**src/rtl/alu_z_capture.sv**
```systemverilog
// alu_z_capture: result-capture stage behind the 32-bit ALU.
// Waits for the ALU output to settle, then latches the 64-bit result into
// Z and, for mul/div, into HI/LO.
// Handshake: busy while the capture is in progress, and a one-cycle done pulse.
// Optional feature macro: ALU_FLAGS_EN builds the zero/negative flag registers.
// When the macro is undefined, zero_flag and neg_flag are tied to 0.
module alu_z_capture #(
    parameter int REG_SIZE    = 32,
    parameter int MULDIV_WAIT = 4   // settle cycles for mul/div, legal 1..15
) (
    input  logic                    clk,
    input  logic                    rst,
    input  logic                    start,
    input  logic [3:0]              ctrl_sig,
    input  logic [2*REG_SIZE-1:0]   alu_result,
    output logic                    busy,
    output logic                    done,
    output logic                    illegal_op,
    output logic [REG_SIZE-1:0]     z_hi,
    output logic [REG_SIZE-1:0]     z_lo,
    output logic [REG_SIZE-1:0]     hi_out,
    output logic [REG_SIZE-1:0]     lo_out,
    output logic                    zero_flag,
    output logic                    neg_flag
);

    localparam logic [3:0] OP_MUL   = 4'b1000;
    localparam logic [3:0] OP_DIV   = 4'b1001;
    localparam logic [3:0] CNT_LOAD = 4'(MULDIV_WAIT - 1);

    typedef enum logic [1:0] {
        IDLE    = 2'd0,
        WAIT    = 2'd1,
        CAPTURE = 2'd2
    } state_t;

    state_t     state;
    logic [3:0] cnt;
    logic [3:0] op_q;

    function automatic logic is_muldiv(input logic [3:0] op);
        return (op == OP_MUL) || (op == OP_DIV);
    endfunction

    // Opcodes 1100..1111 have no ALU function behind them.
    function automatic logic is_illegal(input logic [3:0] op);
        return op[3:2] == 2'b11;
    endfunction

    assign busy = (state != IDLE);

    // Control FSM plus the Z/HI/LO result registers and the registered handshake pulses.
    // NOTE: every register here uses non-blocking assignment so all state updates see pre-edge values.
    always_ff @(posedge clk or posedge rst) begin
        if (rst) begin
            state      <= IDLE;
            cnt        <= 4'd0;
            op_q       <= 4'd0;
            done       <= 1'b0;
            illegal_op <= 1'b0;
            z_hi       <= '0;
            z_lo       <= '0;
            hi_out     <= '0;
            lo_out     <= '0;
        end else begin
            done       <= 1'b0;
            illegal_op <= 1'b0;
            case (state)
                IDLE: begin
                    if (start) begin
                        op_q <= ctrl_sig;
                        if (is_muldiv(ctrl_sig)) begin
                            cnt   <= CNT_LOAD;
                            state <= WAIT;
                        end else begin
                            state <= CAPTURE;
                        end
                    end
                end
                WAIT: begin
                    if (cnt == 4'd0) begin
                        state <= CAPTURE;
                    end else begin
                        cnt <= cnt - 4'd1;
                    end
                end
                CAPTURE: begin
                    state <= IDLE;
                    done  <= 1'b1;
                    if (is_illegal(op_q)) begin
                        illegal_op <= 1'b1;
                    end else begin
                        z_hi <= alu_result[2*REG_SIZE-1:REG_SIZE];
                        z_lo <= alu_result[REG_SIZE-1:0];
                        if (is_muldiv(op_q)) begin
                            hi_out <= alu_result[2*REG_SIZE-1:REG_SIZE];
                            lo_out <= alu_result[REG_SIZE-1:0];
                        end
                    end
                end
                default: state <= IDLE;
            endcase
        end
    end

`ifdef ALU_FLAGS_EN
    // Status flags follow the low word being captured, and only for legal opcodes.
    always_ff @(posedge clk or posedge rst) begin
        if (rst) begin
            zero_flag <= 1'b0;
            neg_flag  <= 1'b0;
        end else if (state == CAPTURE && !is_illegal(op_q)) begin
            zero_flag <= (alu_result[REG_SIZE-1:0] == '0);
            neg_flag  <= alu_result[REG_SIZE-1];
        end
    end
`else
    // Flags are not built in this configuration.
    assign zero_flag = 1'b0;
    assign neg_flag  = 1'b0;
`endif

endmodule

```
**config.mk**
```make
export PLATFORM = asap7
export DESIGN_NAME = alu_z_capture
export DESIGN_NICKNAME = d
export VERILOG_FILES = /design/src/rtl/alu_z_capture.sv
export SDC_FILE = /design/constraint.sdc
export NUM_CORES = 1
export LEC_CHECK = 0
export ABC_CLOCK_PERIOD_IN_PS = 928
export BUFFER_PORTS_ARGS = -buffer_cell BUFx2_ASAP7_75t_R
export CAP_MARGIN = 20
export CORE_AREA = 1.2 1.2 17.9 18.1
export CORNER = TC
export DETAILED_ROUTE_END_ITERATION = 16
export DIE_AREA = 0 0 19.1 19.3
export GPL_ROUTABILITY_DRIVEN = 0
export PLACE_DENSITY = 0.64
export SYNTH_ARGS = -nofsm -noshare
export SYNTH_HDL_FRONTEND = slang
export SYNTH_SLANG_ARGS = --single-unit
```
**constraint.sdc**
```tcl
# times in ps, capacitances in fF
create_clock -name clk -period 928 [get_ports clk]
set_clock_uncertainty 15 [all_clocks]
set_input_delay 92.8 -clock clk [delete_from_list [all_inputs] [get_ports clk]]
set_output_delay 92.8 -clock clk [all_outputs]
set_load 5 [all_outputs]
```
# After elaboration in Yosys (flattened, before gate mapping)
# Index checks and enable logic that the tools add are counted.
dict set report op_classes {
  bitwise 1
  n_reduce_logical 11
  mux 11
  n_eq_ne 11
  n_addsub 1
}
# operator n
set ops {}
lappend ops {{equality test 4 bit, second input constant} 4}
lappend ops {{two-way mux 4 bit} 3}
lappend ops {{inequality test 2 bit, second input constant} 4}
lappend ops {{one-hot mux 4 bit (2 select lines)} 1}
lappend ops {{two-way mux 2 bit} 3}
lappend ops {{AND reduction 2 bit} 3}
lappend ops {{equality test 2 bit, second input constant} 2}
lappend ops {{logical NOT 4 bit} 1}
lappend ops {{one-hot mux 2 bit (2 select lines)} 1}
lappend ops {{AND reduction 4 bit} 1}
lappend ops {{nonzero test 2 bit} 2}
lappend ops {{subtractor 4 x 1 -> 4 bit, second input constant} 1}
lappend ops {{two-way mux 1 bit} 3}
lappend ops {{AND reduction 3 bit} 1}
lappend ops {{equality test 2 x 1 -> 1 bit, second input constant} 1}
lappend ops {{logical NOT 2 bit} 1}
lappend ops {{logical OR 1 bit} 2}
lappend ops {{NOT 1 bit} 1}
dict set report totals {
  out_inout_bits 133
  word_cells 44
  register_bits 140
  input_bits 71
}

# Depth between registers and ports, before layout
# Gate-level depths: netlist of run 1.
dict set report depth {
  depth_word 5
  ltp_mapped 6
  depth_no_buf 3
}

# Worst setup path after synthesis of run 1
# No wires, ideal clock.
dict set report synth_path {
  path_kind {reg2out}
  from {register state[1]}
  to {output port busy}
  path_buffers 2
  t_arrival_ps 146.8
  slack_ps 673.4
  required_ps 820.2
  path_stages_with_launch 4
  path_cell_list {DFFASRHQNx1 > BUFx6f > BUFx2 > NAND2x1}
}
dict set report synth_between {
  elab_chain_len 1
}
# element line_no
set synth_lines {}
lappend synth_lines {{start, declared} 37} ;# state_t state;
lappend synth_lines {{start signal, assigned} 56} ;# state <= IDLE;
lappend synth_lines {{start signal, assigned} 74} ;# state <= WAIT;
lappend synth_lines {{start signal, assigned} 76} ;# state <= CAPTURE;
lappend synth_lines {{nonzero test 2 bit} 50} ;# assign busy = (state != IDLE);
lappend synth_lines {{end, declared} 16} ;# output logic busy,
# No other way between the ends.

# Final worst setup path of run 1
dict set report layout_path {
  from {register op_q[3]}
  to {register lo_out[19]}
}
dict set report layout_between {
  elab_chain_len 3
  word_cells_on_any_way 6
  cone_classes {eq/ne (3); bitwise (1); reduce/logical (2)}
}
# element line_no
set layout_lines {}
lappend layout_lines {{start, declared} 39} ;# logic [3:0] op_q;
lappend layout_lines {{start signal, assigned} 71} ;# op_q <= ctrl_sig;
lappend layout_lines {{equality test 4 bit / equality test 2 bit (equally long branches)} {42, 47}}
lappend layout_lines {{logical OR 1 bit / NOT 1 bit (equally long branches)} n/a}
lappend layout_lines {{AND reduction 3 bit (no line) *} n/a}
lappend layout_lines {{end signal, assigned} 97} ;# lo_out <= alu_result[REG_SIZE-1:0];
lappend layout_lines {{end, declared} 22} ;# output logic [REG_SIZE-1:0] lo_out,
# Every way passes the cells marked *; elsewhere a longest branch is shown, timed or not.
# A chain may end at the register's enable or synchronous reset.

==> reports/qor.csv, run 1 <==
stage;metric;value;unit
clock_tree;clk_latency;83;ps
power;clockPowerShare;16.9;%
final_layout;layout-drive-gt1-share;40.2;%
job;cap_violations;0;
power;p_sw_share;42.2;%
synth;yosysTopAreaCell;DFFASRHQNx1;
detailed_routing;via_count;7446;
clock_tree;clkSinkCount;139;
final_layout;multi_input_area;30.5;um2
setup_path;required;976;ps
clock_tree;cts_buffer_depth;2;
clock_tree;cts_root_buf;BUFx4;
hold_path;hp-class;in -> async;
synth;postSynthAreaPerCell;0.151;um2
clock_tree;cts_resized;0;
sta;tightest_slew;278;ps
final_layout;diodes;0;
clock_tree;cts_hold_buffers;0;
power;switching_power;0.423;mW
sta;hold_viol_final;0;
sta;final-setup-viol-count;0;
floorplan;std_cell_rows;62;
detailed_routing;dr.pass1.iters;4;
sta;maxSlewViolCount;0;
setup_path;cp.arrival;479;ps
detailed_routing;wirelength;2410;um
floorplan;die_w;19.1;um
placed_design;post-place-ws;513;ps
detailed_routing;drt-initial-drc-count;214;
synth;synth_cell_types;28;
setup_path;worstSetupPathType;reg -> reg;
floorplan;die_y;19.3;um
final_layout;fin_util;43.0;%
global_routing;grt_max_degree;136;
power;vdd_drop_max;0.00373;V
sta;fmax;2320;MHz
detailed_routing;drtAntennaViolNets;0;
synth;yosysWarnings;1;
global_routing;groute.usage.overall;7.80;%
power;pwr_density_cell;8380;nW/um2
floorplan;initial_core_util;34.2;%
power;p_int;0.579;mW
final_layout;layout-area-overhead-vs-synth;25.5;%
clock_tree;cts_tree;built;
sta;slew_headroom;13.2;%
sta;grt_setup_unrepaired;false;
synth;yosys-top-cells-area;DFFASRHQNx1, OA21x2, OR5x1;
synth;ys_ff_latch;139;
synth;synth_top_area_share;55.3;%
sta;tns;0;ps
clock_tree;path_clk_slew;16;ps
placed_design;portBuffers;200;
synth;seq_area_frac_synth;55.3;%
final_layout;final_nets;1001;
detailed_routing;dr_wl_m3;1130;um
detailed_routing;drc;0;
power;p_comb_share;49.6;%
global_routing;grt_overflow;0;
run_status;outcome;complete, no violations;
power;total_power;1.00;mW
clock_tree;cts.repair_timing.setup_buffer_count;0;
synth;syn_inst;633;
sta;fin_crit_sh;46.5;%
clock_tree;cts_buffers;17;
final_layout;fill_cells;1425;
final_layout;fin_area;120;um2
final_layout;regArea;52.7;um2
detailed_routing;route.m4.wl;263;um
floorplan;coreArea;278;um2
setup_path;endpoint_kind;flop;
floorplan;die_area;369;um2
sta;setup_ws;496;ps
global_routing;grt_pass1_vias;6654;
setup_path;crit_path_max_fanout;66;
detailed_routing;detail_route.vias_per_cell;6.98;
floorplan;pin_count;204;
synth;synth_area;95.3;um2
power;p_seq_share;33.5;%
setup_path;start_kind;flop;
power;p_leak;76.7;nW
detailed_routing;m2_length;894;um
placed_design;hpwl;1510;um
global_routing;grt_pass1_wl;3620;um
synth;ys_async_sr_fraction;100;%
sta;min_period;432;ps
placed_design;placed_area;114;um2
clock_tree;htreeDepth;4;
synth;synth_common_cells;DFFASRHQNx1, INVx1, OA21x2;
detailed_routing;wl_per_cell;2.26;um
synth;ys.flop_type;DFFASRHQNx1;
power by group through the flow:
stage	clock, mW	combinational [mW]	sequential (mW)
after detailed placement	0	0.500	0.340
after CTS	0.172	0.501	0.336
after global placement	0	0.499	0.339
after global routing	0.179	0.518	0.340
after floorplan	0	0.385	0.337
final	0.170	0.497	0.336
cells by family after synthesis:
logic type,after synthesis,synth area share (%)
buffers and inverters,206,12.6
AND/OR/NAND/NOR,148,16.9
flip-flops,139,55.3
AO/OA/AOI/OAI,138,15.1
other,2,0.0918
cell usage in the layout (no fill, tap or decap), types with 4 or more instances in the layout:
| cell | synthesis | routed |
|---|---|---|
| AND4x1 | 4 | 4 |
| INVx1 | 139 | 138 |
| INVx5 | 0 | 4 |
| OR5x1 | 64 | 64 |
| INVx4 | 2 | 7 |
| BUFx10 | 0 | 17 |
| DFFASRHQNx1 | 139 | 139 |
| OA21x2 | 131 | 131 |
| TIEHIx1 | 1 | 139 |
| OR4x1 | 65 | 65 |
| BUFx2 | 45 | 200 |
flip-flops by register name, summed over array words and instances, names as in the netlist:
register	count
cnt	4
done	1
hi_out	32
illegal_op	1
lo_out	32
op_q	3
state	2
z_hi	32
z_lo	32
critical path, stage by stage, from the launching register on:
cell	delay, ps
DFFASRHQNx1	64
BUFx3	72
INVx1	36
AND5x2	129
OA21x2	53
final cells by class:
cell class	instances	share of cell area, %
flip-flops and latches	139	44.0
multi-input cells	286	25.5
repair buffers	204	12.5
inverters	141	5.26
tie cells	141	5.15
well taps	124	3.02
clock buffers	18	2.99
clock inverters	14	1.49
stage by stage:
step / hold WS (ps) / std cells
floorplan: 49.9 / 772
global placement: 53.1 / 1035
detailed placement: 54.6 / 1035
CTS: 16.0 / 1067
global route: 12.2 / 1067
finish: 8.28 / 1067
path summary, 6_finish.rpt:
check                             from         end  slack (ps)  cells past startpoint
max in group asynchronous          rst    z_hi[23]         682                      3
min in group clk           ctrl_sig[1]     op_q[1]          20                      2
min reg2reg                     cnt[0]      cnt[0]          55                      1
min                                rst    z_lo[29]           8                      2
max reg2reg                    op_q[3]  lo_out[19]         496                      4
max                            op_q[3]  lo_out[19]         496                      4
metal layers:
| metal | vias up | part of all wire, % | GRT usage [%] |
|---|---|---|---|
| M1 | 2641 | - | - |
| M2 | 4166 | 37 | 17.4 |
| M3 | 510 | 47 | 14.7 |
| M4 | 129 | 11 | 3.70 |
| M5 | 0 | 4.9 | 2.65 |
| M6 | 0 | 0 | 0 |
| M7 | - | 0 | 0 |
Note: power is estimated with default switching activity, not from simulation.
==> run 2: changes to the inputs <==
- ABC_AREA: not set -> 1
- ABC_CLOCK_PERIOD_IN_PS: 928 -> 410
- CORE_AREA: 1.2 1.2 17.9 18.1 -> 1.2 1.2 18.1 18.3
- DIE_AREA: 0 0 19.1 19.3 -> 0 0 19.3 19.5
- clock period: 928 -> 410 ps (I/O delays scaled with it)
==> reports/qor.csv, run 2 <==
stage;metric;value;unit;change
setup_path;required;458;ps;-518 ps
clock_tree;cts_resized;0;;unchanged
setup_path;endpoint_kind;flop;;
synth;postSynthAreaPerCell;0.142;um2;-5.9%
final_layout;fin_area;144;um2;+20%
sta;min_period;329;ps;-102 ps
synth;seq_area_frac_synth;53.8;%;-1.5 points
clock_tree;clkSinkCount;139;;unchanged
detailed_routing;drc;0;;unchanged
detailed_routing;dr_wl_m3;1160;um;+2.4%
sta;final-setup-viol-count;0;;unchanged
sta;tns;0;ps;unchanged
hold_path;hp-class;in -> async;;
setup_path;worstSetupPathType;reg -> reg;;
clock_tree;cts_buffers;17;;unchanged
sta;grt_setup_unrepaired;false;;
synth;yosysWarnings;1;;unchanged
synth;synth_top_area_share;53.8;%;-1.5 points
setup_path;start_kind;flop;;
placed_design;placed_area;119;um2;+3.7%
sta;maxSlewViolCount;0;;unchanged
clock_tree;cts_buffer_depth;2;;unchanged
detailed_routing;drtAntennaViolNets;0;;unchanged
global_routing;grt_pass1_wl;3640;um;+0.50%
detailed_routing;drt-initial-drc-count;117;;-45%
detailed_routing;detail_route.vias_per_cell;5.60;;-20%
setup_path;reg2reg_to;z_lo[26];;
power;pwr_density_cell;18400;nW/um2;+120%
floorplan;pin_count;204;;unchanged
sta;setup_ws;80.8;ps;-416 ps
detailed_routing;m2_length;821;um;-8.2%
placed_design;portBuffers;200;;unchanged
global_routing;grt_pass1_vias;7459;;+12%
run_status;outcome;complete, no violations;;
floorplan;die_y;19.5;um;+1.0%
job;cap_violations;0;;unchanged
detailed_routing;wirelength;2340;um;-3.2%
clock_tree;cts_tree;built;;
synth;yosys-top-cells-area;DFFASRHQNx1, NAND2x1, OA21x2;;
setup_path;r2r-start;state[1];;
setup_path;worstSetupStartpoint;state[1];;
final_layout;layout-area-overhead-vs-synth;46.5;%;
final_layout;layout_common_cells;BUFx2, NAND2x1, INVx1, DFFASRHQNx1, TIEHIx1;;
detailed_routing;via_count;7981;;+7.2%
synth;synth_cell_types;24;;-14%
setup_path;cp.arrival;377;ps;-102 ps
sta;hold_viol_final;0;;unchanged
global_routing;grt_max_degree;69;;-49%
clock_tree;htreeDepth;4;;unchanged
floorplan;initial_core_util;34.7;%;+0.48 points
clock_tree;cts_root_buf;BUFx4;;
setup_path;reg2regPathDepth;7;;+3
setup_path;crit_path_max_fanout;68;;+3.0%
final_layout;final_nets;1360;;+36%
power;vdd_drop_max;0.00628;V;+68%
sta;fmax;3040;MHz;+31%
placed_design;hpwl;1490;um;-1.5%
floorplan;coreArea;282;um2;+1.3%
final_layout;layout-drive-gt1-share;45.2;%;+5.0 points
synth;ys_async_sr_fraction;100;%;unchanged
synth;syn_inst;691;;+9.2%
final_layout;mostFrequentLayoutCell;BUFx2;;
floorplan;die_area;376;um2;+2.1%
sta;tightest_slew;199;ps;-79.1 ps
detailed_routing;dr.pass1.iters;4;;unchanged
clock_tree;clk_latency;83;ps;about the same
sta;fin_crit_sh;80.3;%;+34 points
synth;synth_common_cells;NAND2x1, INVx1, DFFASRHQNx1;;
final_layout;diodes;0;;unchanged
setup_path;crit_path_end;z_lo[26];;
synth;yosysTopAreaCell;DFFASRHQNx1;;
setup_path;rrSetupSlack;81;ps;-416 ps
synth;synthMostInstantiatedCell;NAND2x1;;
floorplan;die_w;19.3;um;+1.0%
global_routing;groute.usage.overall;7.49;%;-0.31 points
sta;slew_headroom;37.9;%;+25 points
power;p_leak;102;nW;+33%
synth;ys_ff_latch;139;;unchanged
clock_tree;cts.repair_timing.setup_buffer_count;0;;unchanged
detailed_routing;wl_per_cell;1.64;um;-27%
placed_design;post-place-ws;110;ps;-403 ps
global_routing;grt_overflow;0;;unchanged
synth;synth_area;97.9;um2;+2.7%
clock_tree;path_clk_slew;15;ps;about the same
floorplan;std_cell_rows;62;;unchanged
synth;ys.flop_type;DFFASRHQNx1;;
detailed_routing;route.m4.wl;235;um;-11%
run 2: changes by cell type after synthesis, moves of 5 or more:
cell and delta:
OA21x2 -65, OAI21x1 +5, AOI21x1 +5, BUFx12f +7, NOR2x1 +7, BUFx2 -34
BUFx3 +7, NAND2x1 +197, OR5x1 -64, AO21x1 +68, OR4x1 -65
run 2: where the power goes:
group          internal, mW  total, mW  switching (mW)
combinational         0.560       1.39           0.829
clock                 0.255      0.410           0.155
sequential            0.702      0.841           0.139
run 2: cell type report:
cell class	count	area [um2]
Timing Repair Buffer	480	35.5
Clock inverter	3	0.233
Sequential cell	139	52.7
Inverter	144	6.40
Clock buffer	28	5.13
Tap cell	124	3.62
Fill cell	1404	139
Multi-Input combinational cell	366	33.8
Tie cell	141	6.17
run 2: critical path, cell delays in order (launching register included):
cell and delay (ps):
DFFASRHQNx1 73, INVx2 21, NAND2x2 17, INVx4 11
OAI21x1 15, BUFx6f 36, NAND2x1 36, OA21x2 27
run 2: worst min-delay path by stage:
stage                    from         end  slack (ps)
3_3_place_gp    alu_result[6]   lo_out[6]          52
3_5_place_dp   alu_result[13]  lo_out[13]          52
6_report                  rst   hi_out[3]         0.8
4_1_cts        alu_result[59]  hi_out[27]         -35
2_1_floorplan  alu_result[63]  hi_out[31]          32
5_1_grt                   rst   hi_out[3]          -2
run 2: repair_timing:
action                     in CTS  in global routing
setup endpoints to repair       0                  0
hold endpoints to repair      194                 91
hold buffers                  232                 37
run 2: stage by stage:
stage          power (mW)  util, %  hold slack (ps)  instances
6_report             2.64     50.9            0.806       1425
5_1_grt              2.74     50.9            -2.01       1425
4_1_cts              2.65     49.9            -35.2       1388
3_5_place_dp         2.18     42.0             52.4       1125
3_3_place_gp         2.17     42.0             52.1       1125
2_1_floorplan        1.92        -             31.7        830
run 2: logic make-up (layout without fill, tap and decap cells):
logic type             count (synthesis)  count (layout)  synth area share (%)
other                                  2             141                0.0893
buffers and inverters                184             655                  11.6
and+or+nand+nor                      221             221                  20.2
DFF                                  139             139                  53.8
AOI/OAI and AO/OA                    145             145                  14.3
run 2: metal layers:
layer | GRT usage [%] | part of all wire (%) | up-vias
M7 | 0 | 0 | -
M6 | 0 | 0 | 0
M5 | 2.52 | 5.1 | 0
M4 | 2.74 | 10 | 133
M3 | 15.3 | 50 | 481
M2 | 16.2 | 35 | 4265
M1 | - | - | 3102
==> run 3: changes to the inputs <==
- ABC_CLOCK_PERIOD_IN_PS: 410 -> 290
- PLACE_DENSITY: 0.64 -> 0.66
- clock period: 410 -> 290 ps (I/O delays scaled with it)
==> reports/qor.csv, run 3 (synthesis gave the netlist of run 2 again) <==
stage;metric;value;unit;change
global_routing;grt_pass1_vias;7748;;+3.9%
detailed_routing;drt-initial-drc-count;116;;-0.85%
setup_path;required;339;ps;-119 ps
final_layout;diodes;0;;unchanged
global_routing;grt_pass1_wl;3780;um;+3.8%
floorplan;die_area;376;um2;unchanged
final_layout;final_nets;1373;;+0.96%
sta;final-setup-viol-count;19;;+19
floorplan;initial_core_util;34.7;%;unchanged
setup_path;endpoint_kind;flop;;
clock_tree;htreeDepth;4;;unchanged
setup_path;crit_chain;INVx2, NAND2x2, INVx4, OAI21x1, BUFx24, NAND2x1, OA21x2;;
floorplan;coreArea;282;um2;unchanged
clock_tree;cts_tree;built;;
detailed_routing;via_count;8115;;+1.7%
sta;fin_crit_sh;109;%;+29 points
detailed_routing;detail_route.vias_per_cell;5.64;;+0.76%
final_layout;mostFrequentLayoutCell;BUFx2;;
setup_path;cp_top_family;flip-flops;;
sta;fmax;3170;MHz;+4.3%
placed_design;hpwl;1580;um;+6.3%
power;total_power;3.84;mW;+45%
global_routing;grt_max_degree;66;;-4.3%
placed_design;portBuffers;200;;unchanged
run_status;outcome;finished with violations;;
setup_path;worst_path_largest_cell_delay;72;ps;-2 ps
detailed_routing;dr.pass1.iters;4;;unchanged
power;p_leak;103;nW;+1.0%
final_layout;layout-drive-gt1-share;45.7;%;+0.54 points
detailed_routing;drc;0;;unchanged
clock_tree;cts_buffer_depth;2;;unchanged
hold_path;hp-class;in -> reg;;
sta;slew_headroom;52.4;%;+14 points
detailed_routing;wl_per_cell;1.68;um;+2.5%
clock_tree;clkSinkCount;139;;unchanged
clock_tree;cts_buffers;17;;unchanged
sta;min_period;316;ps;-13.5 ps
final_layout;multi_input_area;33.8;um2;about the same
setup_path;crit_path_max_fanout;62;;-8.8%
sta;tightest_slew;152;ps;-46.1 ps
clock_tree;cts_root_buf;BUFx4;;
floorplan;pin_count;204;;unchanged
power;vdd_drop_max;0.00867;V;+38%
sta;whs;3.41;ps;+2.60 ps
final_layout;fill_cells;1429;;+1.8%
final_layout;fin_util;51.6;%;+0.71 points
setup_path;path_buf_inv;3;;unchanged
global_routing;groute.usage.overall;7.77;%;+0.27 points
final_layout;layout-area-overhead-vs-synth;48.6;%;
setup_path;worstSetupPathType;reg -> reg;;
power;pwr_density_cell;26400;nW/um2;+43%
clock_tree;path_clk_slew;14;ps;about the same
final_layout;regArea;52.7;um2;unchanged
sta;setup_ws;-25.7;ps;-106 ps
floorplan;std_cell_rows;62;;unchanged
run_status;violations;negative setup slack;;
floorplan;die_w;19.3;um;unchanged
placed_design;placed_area;120;um2;+1.5%
final_layout;layout_common_cells;BUFx2, NAND2x1, INVx1, DFFASRHQNx1, TIEHIx1;;
detailed_routing;wirelength;2420;um;+3.5%
setup_path;cpMaxStageDelayCell;DFFASRHQNx1;;
sta;tns;-373;ps;-373 ps
detailed_routing;drtAntennaViolNets;0;;unchanged
sta;maxSlewViolCount;0;;unchanged
setup_path;start_kind;flop;;
global_routing;grt_overflow;0;;unchanged
setup_path;cp.arrival;365;ps;-12 ps
clock_tree;clk_latency;85;ps;+3 ps
job;cap_violations;0;;unchanged
final_layout;fin_area;146;um2;+1.4%
sta;hold_viol_final;0;;unchanged
floorplan;die_y;19.5;um;unchanged
sta;grt_setup_unrepaired;true;;
## run 3: power breakdown
group | switching [mW] | leakage (nW) | internal (mW)
Clock | 0.222 | 8.04 | 0.377
Combinational | 1.20 | 70.0 | 0.854
Sequential | 0.190 | 25.0 | 0.993
Total | 1.61 | 103 | 2.22
## run 3: worst paths after layout
check	startpoint	to	slack, ps	cells past startpoint
max	state[1]	z_lo[27]	-26	7
max in group asynchronous	rst	hi_out[20]	143	7
min in group asynchronous	rst	z_hi[26]	12	6
max reg2reg	state[1]	z_lo[27]	-26	7
min reg2reg	hi_out[0]	hi_out[0]	54	2
min	alu_result[44]	hi_out[12]	3	6
## run 3: what timing repair did
| action | in CTS | in global routing |
|---|---|---|
| resized for setup | 0 | 4 |
| hold buffers | 235 | 30 |
| setup buffers | 2 | 1 |
| setup endpoints to repair | 1 | 43 |
| endpoints found under the hold margin | 179 | 122 |
| gates cloned | 0 | 0 |
| pin swaps | 0 | 0 |
## run 3: tightest hold or removal path: cells and delay by family
kind	cells	cell delay (ps)
simple gates	2	20
buf+inv	4	68
## run 3: per-stage QoR
step                worst slack (ps)  cells
floorplan                       41.9    830
global placement                13.4   1139
detailed placement              12.3   1139
CTS                             4.02   1407
global route                   -1.71   1438
finish                         -25.7   1438
## run 3: layer usage
layer | GRT usage (%) | routed length (um)
M6 | 0 | 0
M5 | 3.14 | 139
M7 | 0 | 0
M3 | 15.8 | 1190
M2 | 16.7 | 873
M4 | 2.41 | 209
## run 3: layout make-up
cell class              count  area share (%)
multi-input cells         366            23.2
well taps                 124            2.48
clock buffers              29            3.69
tie cells                 141            4.24
inverters                 144            4.40
flip-flops and latches    139            36.2
clock inverters             2           0.110
repair buffers            493            25.6
